[src/rtl/pll_cfg_master.sv]
// Avalon-MM configuration master for a PLL: boots the control register after the
// PLL leaves reset, then forwards single read/write commands with a stall timeout.
module pll_cfg_master #(
  parameter logic [15:0] INIT_CTRL = 16'h0000,
  parameter int unsigned TIMEOUT   = 255
) (
  input  logic        clk,
  input  logic        reset_n,
  input  logic        pll_resetrequest,
  output logic [2:0]  address,
  output logic        chipselect,
  output logic        read,
  output logic        write,
  output logic [15:0] writedata,
  input  logic [15:0] readdata,
  input  logic        waitrequest,
  input  logic        cmd_valid,
  output logic        cmd_ready,
  input  logic        cmd_write,
  input  logic [2:0]  cmd_addr,
  input  logic [15:0] cmd_wdata,
  output logic        rsp_valid,
  output logic [15:0] rsp_data,
  output logic        rsp_error,
  output logic        init_done,
  output logic        init_error
);

  typedef enum logic [2:0] {
    WAIT_LOCK,
    INIT_WR,
    INIT_RD,
    IDLE,
    BUS_WR,
    BUS_RD,
    RESP
  } state_t;

  localparam logic [7:0] LAST_STALL = 8'(TIMEOUT - 1);

  state_t      state, state_d;
  logic [7:0]  cnt, cnt_d;
  logic [2:0]  address_d;
  logic        chipselect_d, read_d, write_d;
  logic [15:0] writedata_d;
  logic        cmd_ready_d, rsp_valid_d, rsp_error_d;
  logic [15:0] rsp_data_d;
  logic        init_done_d, init_error_d;
  logic        timeout_hit;

  // The stall that brings the counter up to TIMEOUT aborts the access.
  assign timeout_hit = waitrequest && (cnt == LAST_STALL);

  always_ff @(posedge clk or negedge reset_n) begin
    if (!reset_n) begin
      state      <= WAIT_LOCK;
      cnt        <= '0;
      address    <= '0;
      chipselect <= 1'b0;
      read       <= 1'b0;
      write      <= 1'b0;
      writedata  <= '0;
      cmd_ready  <= 1'b0;
      rsp_valid  <= 1'b0;
      rsp_data   <= '0;
      rsp_error  <= 1'b0;
      init_done  <= 1'b0;
      init_error <= 1'b0;
    end else begin
      state      <= state_d;
      cnt        <= cnt_d;
      address    <= address_d;
      chipselect <= chipselect_d;
      read       <= read_d;
      write      <= write_d;
      writedata  <= writedata_d;
      cmd_ready  <= cmd_ready_d;
      rsp_valid  <= rsp_valid_d;
      rsp_data   <= rsp_data_d;
      rsp_error  <= rsp_error_d;
      init_done  <= init_done_d;
      init_error <= init_error_d;
    end
  end

  always_comb begin
    state_d      = state;
    cnt_d        = cnt;
    address_d    = address;
    chipselect_d = chipselect;
    read_d       = read;
    write_d      = write;
    writedata_d  = writedata;
    cmd_ready_d  = cmd_ready;
    rsp_valid_d  = 1'b0;
    rsp_data_d   = rsp_data;
    rsp_error_d  = rsp_error;
    init_done_d  = init_done;
    init_error_d = init_error;

    case (state)
      WAIT_LOCK: begin
        if (!pll_resetrequest) begin
          state_d      = INIT_WR;
          cnt_d        = '0;
          address_d    = 3'd1;
          chipselect_d = 1'b1;
          write_d      = 1'b1;
          writedata_d  = INIT_CTRL;
        end
      end

      INIT_WR, INIT_RD: begin
        if (!waitrequest) begin
          if (state == INIT_WR) begin
            state_d = INIT_RD;
            cnt_d   = '0;
            write_d = 1'b0;
            read_d  = 1'b1;
          end else begin
            state_d      = IDLE;
            read_d       = 1'b0;
            chipselect_d = 1'b0;
            cmd_ready_d  = 1'b1;
            init_done_d  = 1'b1;
            init_error_d = init_error | (readdata != INIT_CTRL);
          end
        end else begin
          cnt_d = cnt + 8'd1;
          if (timeout_hit) begin
            state_d      = IDLE;
            read_d       = 1'b0;
            write_d      = 1'b0;
            chipselect_d = 1'b0;
            cmd_ready_d  = 1'b1;
            init_done_d  = 1'b1;
            init_error_d = 1'b1;
          end
        end
      end

      IDLE: begin
        if (cmd_valid && cmd_ready) begin
          state_d      = cmd_write ? BUS_WR : BUS_RD;
          cnt_d        = '0;
          cmd_ready_d  = 1'b0;
          address_d    = cmd_addr;
          chipselect_d = 1'b1;
          write_d      = cmd_write;
          read_d       = !cmd_write;
          if (cmd_write) writedata_d = cmd_wdata;
        end
      end

      BUS_WR, BUS_RD: begin
        if (!waitrequest || timeout_hit) begin
          state_d      = RESP;
          read_d       = 1'b0;
          write_d      = 1'b0;
          chipselect_d = 1'b0;
          rsp_valid_d  = 1'b1;
          rsp_error_d  = waitrequest;
          rsp_data_d   = (state == BUS_RD && !waitrequest) ? readdata : '0;
        end
        if (waitrequest) cnt_d = cnt + 8'd1;
      end

      RESP: begin
        state_d     = IDLE;
        cmd_ready_d = 1'b1;
      end

      default: state_d = WAIT_LOCK;
    endcase
  end

endmodule

[config.mk]
export PLATFORM = asap7
export DESIGN_NAME = pll_cfg_master
export DESIGN_NICKNAME = d
export VERILOG_FILES = /design/src/rtl/pll_cfg_master.sv
export SDC_FILE = /design/constraint.sdc
export NUM_CORES = 1
export LEC_CHECK = 0
export BUFFER_PORTS_ARGS = -buffer_cell BUFx2_ASAP7_75t_R
export CAP_MARGIN = 20
export CORE_ASPECT_RATIO = 0.75
export CORE_MARGIN = 1
export CORE_UTILIZATION = 57
export CORNER = TC
export DETAILED_ROUTE_END_ITERATION = 16
export GPL_TIMING_DRIVEN = 0
export PLACE_DENSITY = 0.92
export SKIP_CTS_REPAIR_TIMING = 1
export SLEW_MARGIN = 15
export SYNTH_ARGS = -nofsm -noshare
export SYNTH_HDL_FRONTEND = slang
export SYNTH_SLANG_ARGS = --single-unit
[constraint.sdc]
# times in ps, capacitances in fF
create_clock -name clk -period 775 [get_ports clk]
set_clock_uncertainty 5 [all_clocks]
set_input_delay 77.5 -clock clk [delete_from_list [all_inputs] [get_ports clk]]
set_output_delay 77.5 -clock clk [all_outputs]
set_load 1 [all_outputs]
==> qor.txt, run 1 <==
outcome = finished, final reports clean
Flop pwr share = 35.7%
synthesized area per cell = 0.150 µm²
Worst Tran Pin Value = 252 ps
Die X-Extent = 11.5 µm
Clock power frac = 11.3%
Slew HR = 21.3%
routed wire length = 766 µm
post-synthesis register bit count = 54
largest net degree at the start of global routing = 55
Synth cell types = 36
Port Buffers = 82
routed wl M4 = 104 µm
setup tns final = 0 ps
WL M2 = 268 µm
number of global-route vias before repair = 2653
routed len/inst = 1.69 µm
Starting Density = 58.2%
Clock Tree Buf Depth = 2
Max IR drop VDD = 0.00249 V
Final setup violation count = 0
Final Cycle Share = 41.7%
Core ar. = 66.3 µm²
CTS tree = done
fin worst setup slack = 451 ps
Rows = 26
Int Pwr = 0.211 mW
clock sinks = 54
critical path peak fanout = 10
Ports = 84
share of cells above drive strength 1 = 36.3%
Sw Share = 39.0%
Initial DRC Count = 115
Power Total = 0.346 mW
ant diodes = 0
Clock transition at path regs = 51 ps
RSZ-0062 raised after global routing = false
Syn Std Cell Area = 38.6 µm²
grt ovf = 0
M3 wire length = 346 µm
post-DP HPWL = 601 µm
CP Capture Type = flip-flop
WP data required = 820 ps
total of max-cap violations = 0
Leak = 33.3 nW
first-pass GRT wire length = 1.24 mm
Syn Inst Count = 257
P&R area growth vs syn = 27.8%
Seq/Total Area, Yosys = 53.0%
gpl congestion = 0.551
via count = 2964
worst skew pair latency = 60 ps
gr usage total = 8.97%
dpl cells = 444
nets = 440
combinational share of power = 53.0%
Hold WS = 22.1 ps
Fmax = 3090 MHz
DR vias/cell = 6.56
Hold Vio Cnt, Final = 0
DIE AREA = 105 µm²
most common cell after layout, fill and taps aside = BUFx2
Tmin final = 324 ps
H-tree depth = 2
Detail Route Antenna Nets = 0
root buffer cell = BUFx2
Setup CP Type = flip-flop to flip-flop
post-route insts no fill = 452
DRT Pass-1 Iters = 2
Final Max Slew Viols = 0
Yosys warning total = 1
net switching power = 0.135 mW
Die Ht = 9.13 µm
crit path DAT = 368 ps
dpl ws = 461 ps
Num CTS Buffers = 5
power density over cell area = 7020 nW/µm²
Worst Hold Class = primary input to flip-flop
Remaining DRCs = 0
commonest non-fill, non-tap cells in the layout = BUFx2 (90), DFFASRHQNx1 (54), TIEHIx1 (54)
CP Launch Type = flip-flop
metal layers:
layer | vias up | global-route usage (%) | share of wire (%)
M1 | 1090 | - | -
M2 | 1558 | 21.5 | 35
M3 | 260 | 16.0 | 45
M4 | 56 | 3.35 | 14
M5 | 0 | 3.68 | 6.0
M6 | 0 | 0 | 0
M7 | - | 0 | 0
final cells by class:
class	instances	area, µm²
clock inverter	2	0.394
tap	52	1.52
sequential	54	20.5
inverter	54	2.39
buffer	10	1.12
multi-input combinational	138	14.6
tie	54	2.36
fill	316	17.0
clock buffer	6	0.539
timing repair buffer	82	5.98
sequential cells by signal, indices dropped and copies added (netlist names):
register    count
rsp_data       16
writedata      16
cnt             8
address         3
state           3
chipselect      1
cmd_ready       1
init_done       1
init_error      1
read            1
rsp_error       1
rsp_valid       1
write           1
path summary, 6_finish.rpt:
| check | depth (start not counted) | from | slack, ps | to |
|---|---|---|---|---|
| min reg2reg | 1 | read | 50 | read |
| max | 7 | state[1] | 451 | writedata[14] |
| max reg2reg | 7 | state[1] | 451 | writedata[14] |
| min | 3 | cmd_addr[0] | 22 | address[0] |
| max in group asynchronous | 1 | reset_n | 657 | cnt[0] |
| min in group asynchronous | 1 | reset_n | 44 | writedata[9] |
power by group through the flow:
| stage | combinational (mW) | sequential [mW] | clock (mW) |
|---|---|---|---|
| after global routing | 0.193 | 0.125 | 0.0411 |
| after CTS | 0.184 | 0.124 | 0.0394 |
| after floorplan | 0.137 | 0.125 | 0 |
| after global placement | 0.180 | 0.126 | 0 |
| final | 0.183 | 0.124 | 0.0391 |
| after detailed placement | 0.183 | 0.127 | 0 |
cells in the mapped netlist, drive strengths merged:
library cell / instances / area (µm²)
DFFASRHQN: 54 / 20.5
AOI22: 2 / 0.292
AND3: 23 / 2.01
AO32: 3 / 0.350
OR3: 8 / 0.714
OA211: 2 / 0.233
AND4: 3 / 0.321
NAND2: 9 / 0.787
AO21: 31 / 2.89
NOR2: 3 / 0.379
NAND3: 2 / 0.321
OR2: 3 / 0.262
OAI21: 8 / 0.933
OR4: 6 / 0.627
OR5: 2 / 0.233
XOR2: 2 / 0.321
AND2: 4 / 0.408
OA21: 5 / 0.510
INV: 54 / 2.39
XNOR2: 1 / 0.160
BUF: 10 / 1.12
AO22: 16 / 2.23
TIEHI: 1 / 0.0437
AOI21: 5 / 0.583
critical path: stages (launching register included):
cell and delay (ps):
DFFASRHQNx1 89, NOR2x2 24, AND4x2 53, NOR2x2 27
AOI21x1 37, BUFx6f 31, AND3x1 25, AO21x2 17
logic make-up (layout without fill, tap and decap cells):
kind of cell,Yosys count,in the layout,synth area share [%]
and+or+nand+nor,63,63,15.7
AOI/OAI and AO/OA,72,72,20.8
other,1,54,0.113
xor gates and xnor gates,3,3,1.25
DFF,54,54,53.0
buffers and inverters,64,154,9.10
through the flow:
| step | instance area (µm²) | utilization (%) |
|---|---|---|
| 6_report | 49.3 | 74.4 |
| 5_1_grt | 49.3 | 74.4 |
| 4_1_cts | 49.3 | 74.4 |
| 3_5_place_dp | 48.4 | 73.0 |
| 3_3_place_gp | 48.4 | 73.0 |
| 2_1_floorplan | 40.9 | - |
Power figures use the tool's default switching activity.
==> inputs of run 2 (changes only) <==
--- a/config.mk
+++ b/config.mk
@@ -9,11 +9,11 @@
 export CAP_MARGIN = 20
 export CORE_ASPECT_RATIO = 0.75
 export CORE_MARGIN = 1
-export CORE_UTILIZATION = 57
+export CORE_UTILIZATION = 53
 export CORNER = TC
 export DETAILED_ROUTE_END_ITERATION = 16
 export GPL_TIMING_DRIVEN = 0
-export PLACE_DENSITY = 0.92
+export PLACE_DENSITY = 0.87
 export SKIP_CTS_REPAIR_TIMING = 1
 export SLEW_MARGIN = 15
 export SYNTH_ARGS = -nofsm -noshare
==> constraint.sdc (replaced) <==
# times in ps, capacitances in fF
create_clock -name clk -period 310 [get_ports clk]
set_clock_uncertainty 5 [all_clocks]
set_input_delay 31 -clock clk [delete_from_list [all_inputs] [get_ports clk]]
set_output_delay 31 -clock clk [all_outputs]
set_load 1 [all_outputs]
==> qor.txt, run 2 (same netlist as run 1, synthesis figures left out) <==
share of cells above drive strength 1 = 45.3%
Final setup violation count = 0
RSZ-0062 raised after global routing = false
CTS tree = done
largest net degree at the start of global routing = 55
most common cell after layout, fill and taps aside = BUFx2
ant diodes = 0
Initial DRC Count = 88
routed wl M4 = 117 µm
Die Ht = 9.39 µm
grt ovf = 0
outcome = finished, final reports clean
Slew HR = 27.5%
Hold WS = 3.33 ps
Setup CP Type = flip-flop to flip-flop
Num CTS Buffers = 5
Remaining DRCs = 0
Port Buffers = 82
Area after DPL = 48.5 µm²
H-tree depth = 2
WL M2 = 290 µm
clock sinks = 54
number of global-route vias before repair = 2706
crit path DAT = 343 ps
P&R area growth vs syn = 40.2%
gpl congestion = 0.576
Top Metal Used = M5
commonest non-fill, non-tap cells in the layout = BUFx2 (146), DFFASRHQNx1 (54), TIEHIx1 (54)
WP data required = 350 ps
Die X-Extent = 11.9 µm
critical path peak fanout = 10
Max IR drop VDD = 0.00705 V
Fmax = 3300 MHz
multi-input logic area = 14.6 µm²
root buffer cell = BUFx2
Register Area = 20.5 µm²
nets = 504
Worst Hold Class = primary input to flip-flop
M3 wire length = 429 µm
DIE AREA = 111 µm²
Core ar. = 71.3 µm²
Clock Tree Buf Depth = 2
Clock transition at path regs = 47 ps
fill cell count = 307
worst skew pair latency = 59 ps
Ports = 84
DR vias/cell = 6.29
Starting Density = 54.2%
gr usage total = 8.58%
routed wire length = 880 µm
routed len/inst = 1.70 µm
dpl ws = -1.42 ps
biggest regs = rsp_data: 16 flops, writedata: 16 flops, cnt: 8 flops
Rows = 27
post-DP HPWL = 606 µm
Core Util, Final = 75.9%
DRT Pass-1 Iters = 4
Hold Vio Cnt, Final = 0
power density over cell area = 16700 nW/µm²
Final Cycle Share = 97.7%
total of max-cap violations = 0
CP Capture Type = flip-flop
Final Max Slew Viols = 0
CP Launch Type = flip-flop
Worst Tran Pin Value = 232 ps
first-pass GRT wire length = 1.24 mm
via count = 3259
fin worst setup slack = 7.22 ps
Leak = 38.6 nW
Detail Route Antenna Nets = 0
Tmin final = 303 ps
fin area = 54.1 µm²
## run 2: worst max-delay path: stages (launching register included)
cell	delay [ps]
DFFASRHQNx1	69
BUFx3	26
NOR2x2	15
AND4x2	50
NOR2x2	25
AOI21x1	26
BUFx6f	26
AND3x1	27
AO21x2	18
## run 2: layer usage
layer | GRT usage, % | vias to the layer above
M1 | - | 1218
M2 | 20.0 | 1705
M3 | 16.1 | 281
M4 | 2.97 | 55
M5 | 3.24 | 0
M6 | 0 | 0
M7 | 0 | -
## run 2: cell type report
type | instances | share of cell area, %
clock inverters | 1 | 0.189
flip-flops and latches | 54 | 37.8
multi-input cells | 138 | 27.0
well taps | 54 | 2.91
repair buffers | 146 | 20.0
plain buffers | 10 | 2.08
clock buffers | 7 | 1.19
inverters | 54 | 4.45
tie cells | 54 | 4.37
## run 2: report_power, final
part / switching, mW / total, mW / internal (mW)
sequential: 0.0332 / 0.307 / 0.274
clock: 0.0638 / 0.0992 / 0.0354
combinational: 0.251 / 0.499 / 0.249
## run 2: path summary, 6_finish.rpt
check                                     end        start  cells past startpoint  slack, ps
max in group asynchronous           cmd_ready      reset_n                      1        247
worst max-delay path             writedata[5]     state[0]                      8          7
worst min-delay path                rsp_error  waitrequest                      3          3
min in group asynchronous       writedata[11]      reset_n                      1          4
worst max register to register   writedata[5]     state[0]                      8          7
worst min register to register           read         read                      1         50
## run 2: through the flow
stage                     cells  TNS (ps)  power (mW)
final                       518         0       0.905
after global routing        518         0       0.936
after CTS                   454     -60.6       0.869
after detailed placement    446     -6.90       0.774
after global placement      446         0       0.767
after floorplan             310         0       0.654
==> inputs of run 3 (changes only) <==
--- a/config.mk
+++ b/config.mk
@@ -9,11 +9,11 @@
 export CAP_MARGIN = 20
 export CORE_ASPECT_RATIO = 0.75
 export CORE_MARGIN = 1
-export CORE_UTILIZATION = 53
+export CORE_UTILIZATION = 48
 export CORNER = TC
 export DETAILED_ROUTE_END_ITERATION = 16
 export GPL_TIMING_DRIVEN = 0
-export PLACE_DENSITY = 0.87
+export PLACE_DENSITY = 0.84
 export SKIP_CTS_REPAIR_TIMING = 1
 export SLEW_MARGIN = 15
 export SYNTH_ARGS = -nofsm -noshare
==> constraint.sdc (replaced) <==
# times in ps, capacitances in fF
create_clock -name clk -period 240 [get_ports clk]
set_clock_uncertainty 5 [all_clocks]
set_input_delay 24 -clock clk [delete_from_list [all_inputs] [get_ports clk]]
set_output_delay 24 -clock clk [all_outputs]
set_load 1 [all_outputs]
==> qor.txt, run 3 (same netlist as run 1, synthesis figures left out) <==
Remaining DRCs = 0
dpl cells = 448
biggest regs = rsp_data: 16 flops, writedata: 16 flops, cnt: 8 flops
Worst Hold End = state[0]
Sw Share = 37.4%
largest net degree at the start of global routing = 55
via count = 3532
fin area = 59.2 µm²
Rows = 28
Hold Vio Cnt, Final = 0
commonest non-fill, non-tap cells in the layout = BUFx2 (149), DFFASRHQNx1 (54), TIEHIx1 (54)
Starting Density = 49.5%
Hold Path Origin = cmd_write
crit path DAT = 342 ps
fin worst setup slack = -63.0 ps
Detail Route Antenna Nets = 0
combinational share of power = 59.9%
routed wire length = 1.01 mm
grt ovf = 0
worst skew pair latency = 59 ps
most numerous cell on the critical path = OR3x1
DRT Pass-1 Iters = 4
WL M2 = 341 µm
P&R area growth vs syn = 53.3%
Leak = 47.9 nW
Final Max Slew Viols = 0
crit-path leading delay family = simple AND/OR/NAND/NOR gates
critical path peak fanout = 5
R2R Path End = cnt[5]
Worst R2R Start = state[2]
CP Launch Type = flip-flop
most common cell after layout, fill and taps aside = BUFx2
post-DP HPWL = 618 µm
Tmin final = 303 ps
Core Util, Final = 75.9%
first-pass GRT wire length = 1.28 mm
Worst Hold Class = primary input to flip-flop
clock sinks = 54
Int Pwr = 0.830 mW
Clock Tree Buf Depth = 2
routed wl M4 = 133 µm
Port Buffers = 82
Slew HR = 24.6%
Die X-Extent = 12.4 µm
Clock transition at path regs = 49 ps
Worst R2R Path Depth = 7
CTS tree = done
Setup CP Type = flip-flop to flip-flop
root buffer cell = BUFx2
nets = 545
Hold Crit Depth = 4
WP data required = 279 ps
Max IR drop VDD = 0.00934 V
gr usage total = 8.00%
Critical-path top delay cell = DFFASRHQNx1
Final Cycle Share = 126%
Worst Tran Pin Value = 241 ps
routed len/inst = 1.80 µm
total of max-cap violations = 0
DR vias/cell = 6.30
CP Capture Type = flip-flop
H-tree depth = 2
ant diodes = 0
max incr delay on CP = 88 ps
number of global-route vias before repair = 2695
crit path cell chain = BUFx10 -> NOR2x2 -> OR3x1 -> AO21x1 -> OR3x1 -> XOR2x2 -> AND2x2
Final setup violation count = 52
Core ar. = 78.0 µm²
share of cells above drive strength 1 = 52.9%
CP Depth = 7
Ports = 84
M3 wire length = 497 µm
post-route insts no fill = 561
Fmax = 3300 MHz
dpl ws = -72.2 ps
power density over cell area = 22400 nW/µm²
Die Ht = 9.77 µm
failing checks = negative setup slack
Initial DRC Count = 75
Area after DPL = 48.8 µm²
net switching power = 0.495 mW
Flop pwr share = 29.8%
RSZ-0062 raised after global routing = true
DIE AREA = 121 µm²
outcome = finished, violations left
Num CTS Buffers = 5
gpl congestion = 0.551
r2r setup slk = -63 ps
Clock power frac = 10.3%
Critical path buffers and inverters = 1
## run 3: changes by cell type in the layout (fill, tap and decap cells not counted), sizes merged
cell	before	now
BUF	163	204
## run 3: power by group through the flow
| stage | Combinational [mW] | Clock (mW) | Sequential [mW] |
|---|---|---|---|
| 5_1_grt | 0.824 | 0.145 | 0.400 |
| 3_5_place_dp | 0.600 | 0 | 0.409 |
| 3_3_place_gp | 0.592 | 0 | 0.407 |
| 6_report | 0.794 | 0.136 | 0.396 |
| 4_1_cts | 0.603 | 0.137 | 0.400 |
| 2_1_floorplan | 0.450 | 0 | 0.404 |
## run 3: layout make-up
cell class                      count  area (µm²)
Timing Repair Buffer              188        14.9
Tap cell                           56        1.63
Clock buffer                        7       0.714
Inverter                           54        2.48
Sequential cell                    54        20.5
Fill cell                         328        18.8
Multi-Input combinational cell    138        15.1
Tie cell                           54        2.36
Clock inverter                      1       0.102
Buffer                              9        1.31
## run 3: how the worst max path moves through the flow
stage | to | start
2_1_floorplan | writedata[14] | state[1]
3_3_place_gp | writedata[4] | state[1]
3_5_place_dp | writedata[15] | state[1]
4_1_cts | writedata[7] | state[1]
5_1_grt | cnt[5] | state[2]
6_report | cnt[5] | state[2]
## run 3: metrics by stage
stage	power, mW	setup TNS (ps)	hold WS [ps]
after floorplan	0.853	-1244	-2.16
after global placement	0.999	-1970	41.6
after detailed placement	1.01	-2086	41.9
after CTS	1.14	-2372	-30.1
after global routing	1.37	-2459	-1.85
final	1.33	-2226	0.856
## run 3: worst register-to-register path: stages (launching register included)
cell and delay, ps:
DFFASRHQNx1 88, BUFx10 36, NOR2x2 13, OR3x1 29
AO21x1 25, OR3x1 37, XOR2x2 37, AND2x2 19
## run 3: routing by layer
metal	part of all wire, %	GRT usage [%]	vias to the layer above
M1	-	-	1299
M2	34	19.9	1866
M5	3.7	2.15	0
M6	0	0	0
M3	49	14.4	316
M7	0	0	-
M4	13	3.13	51
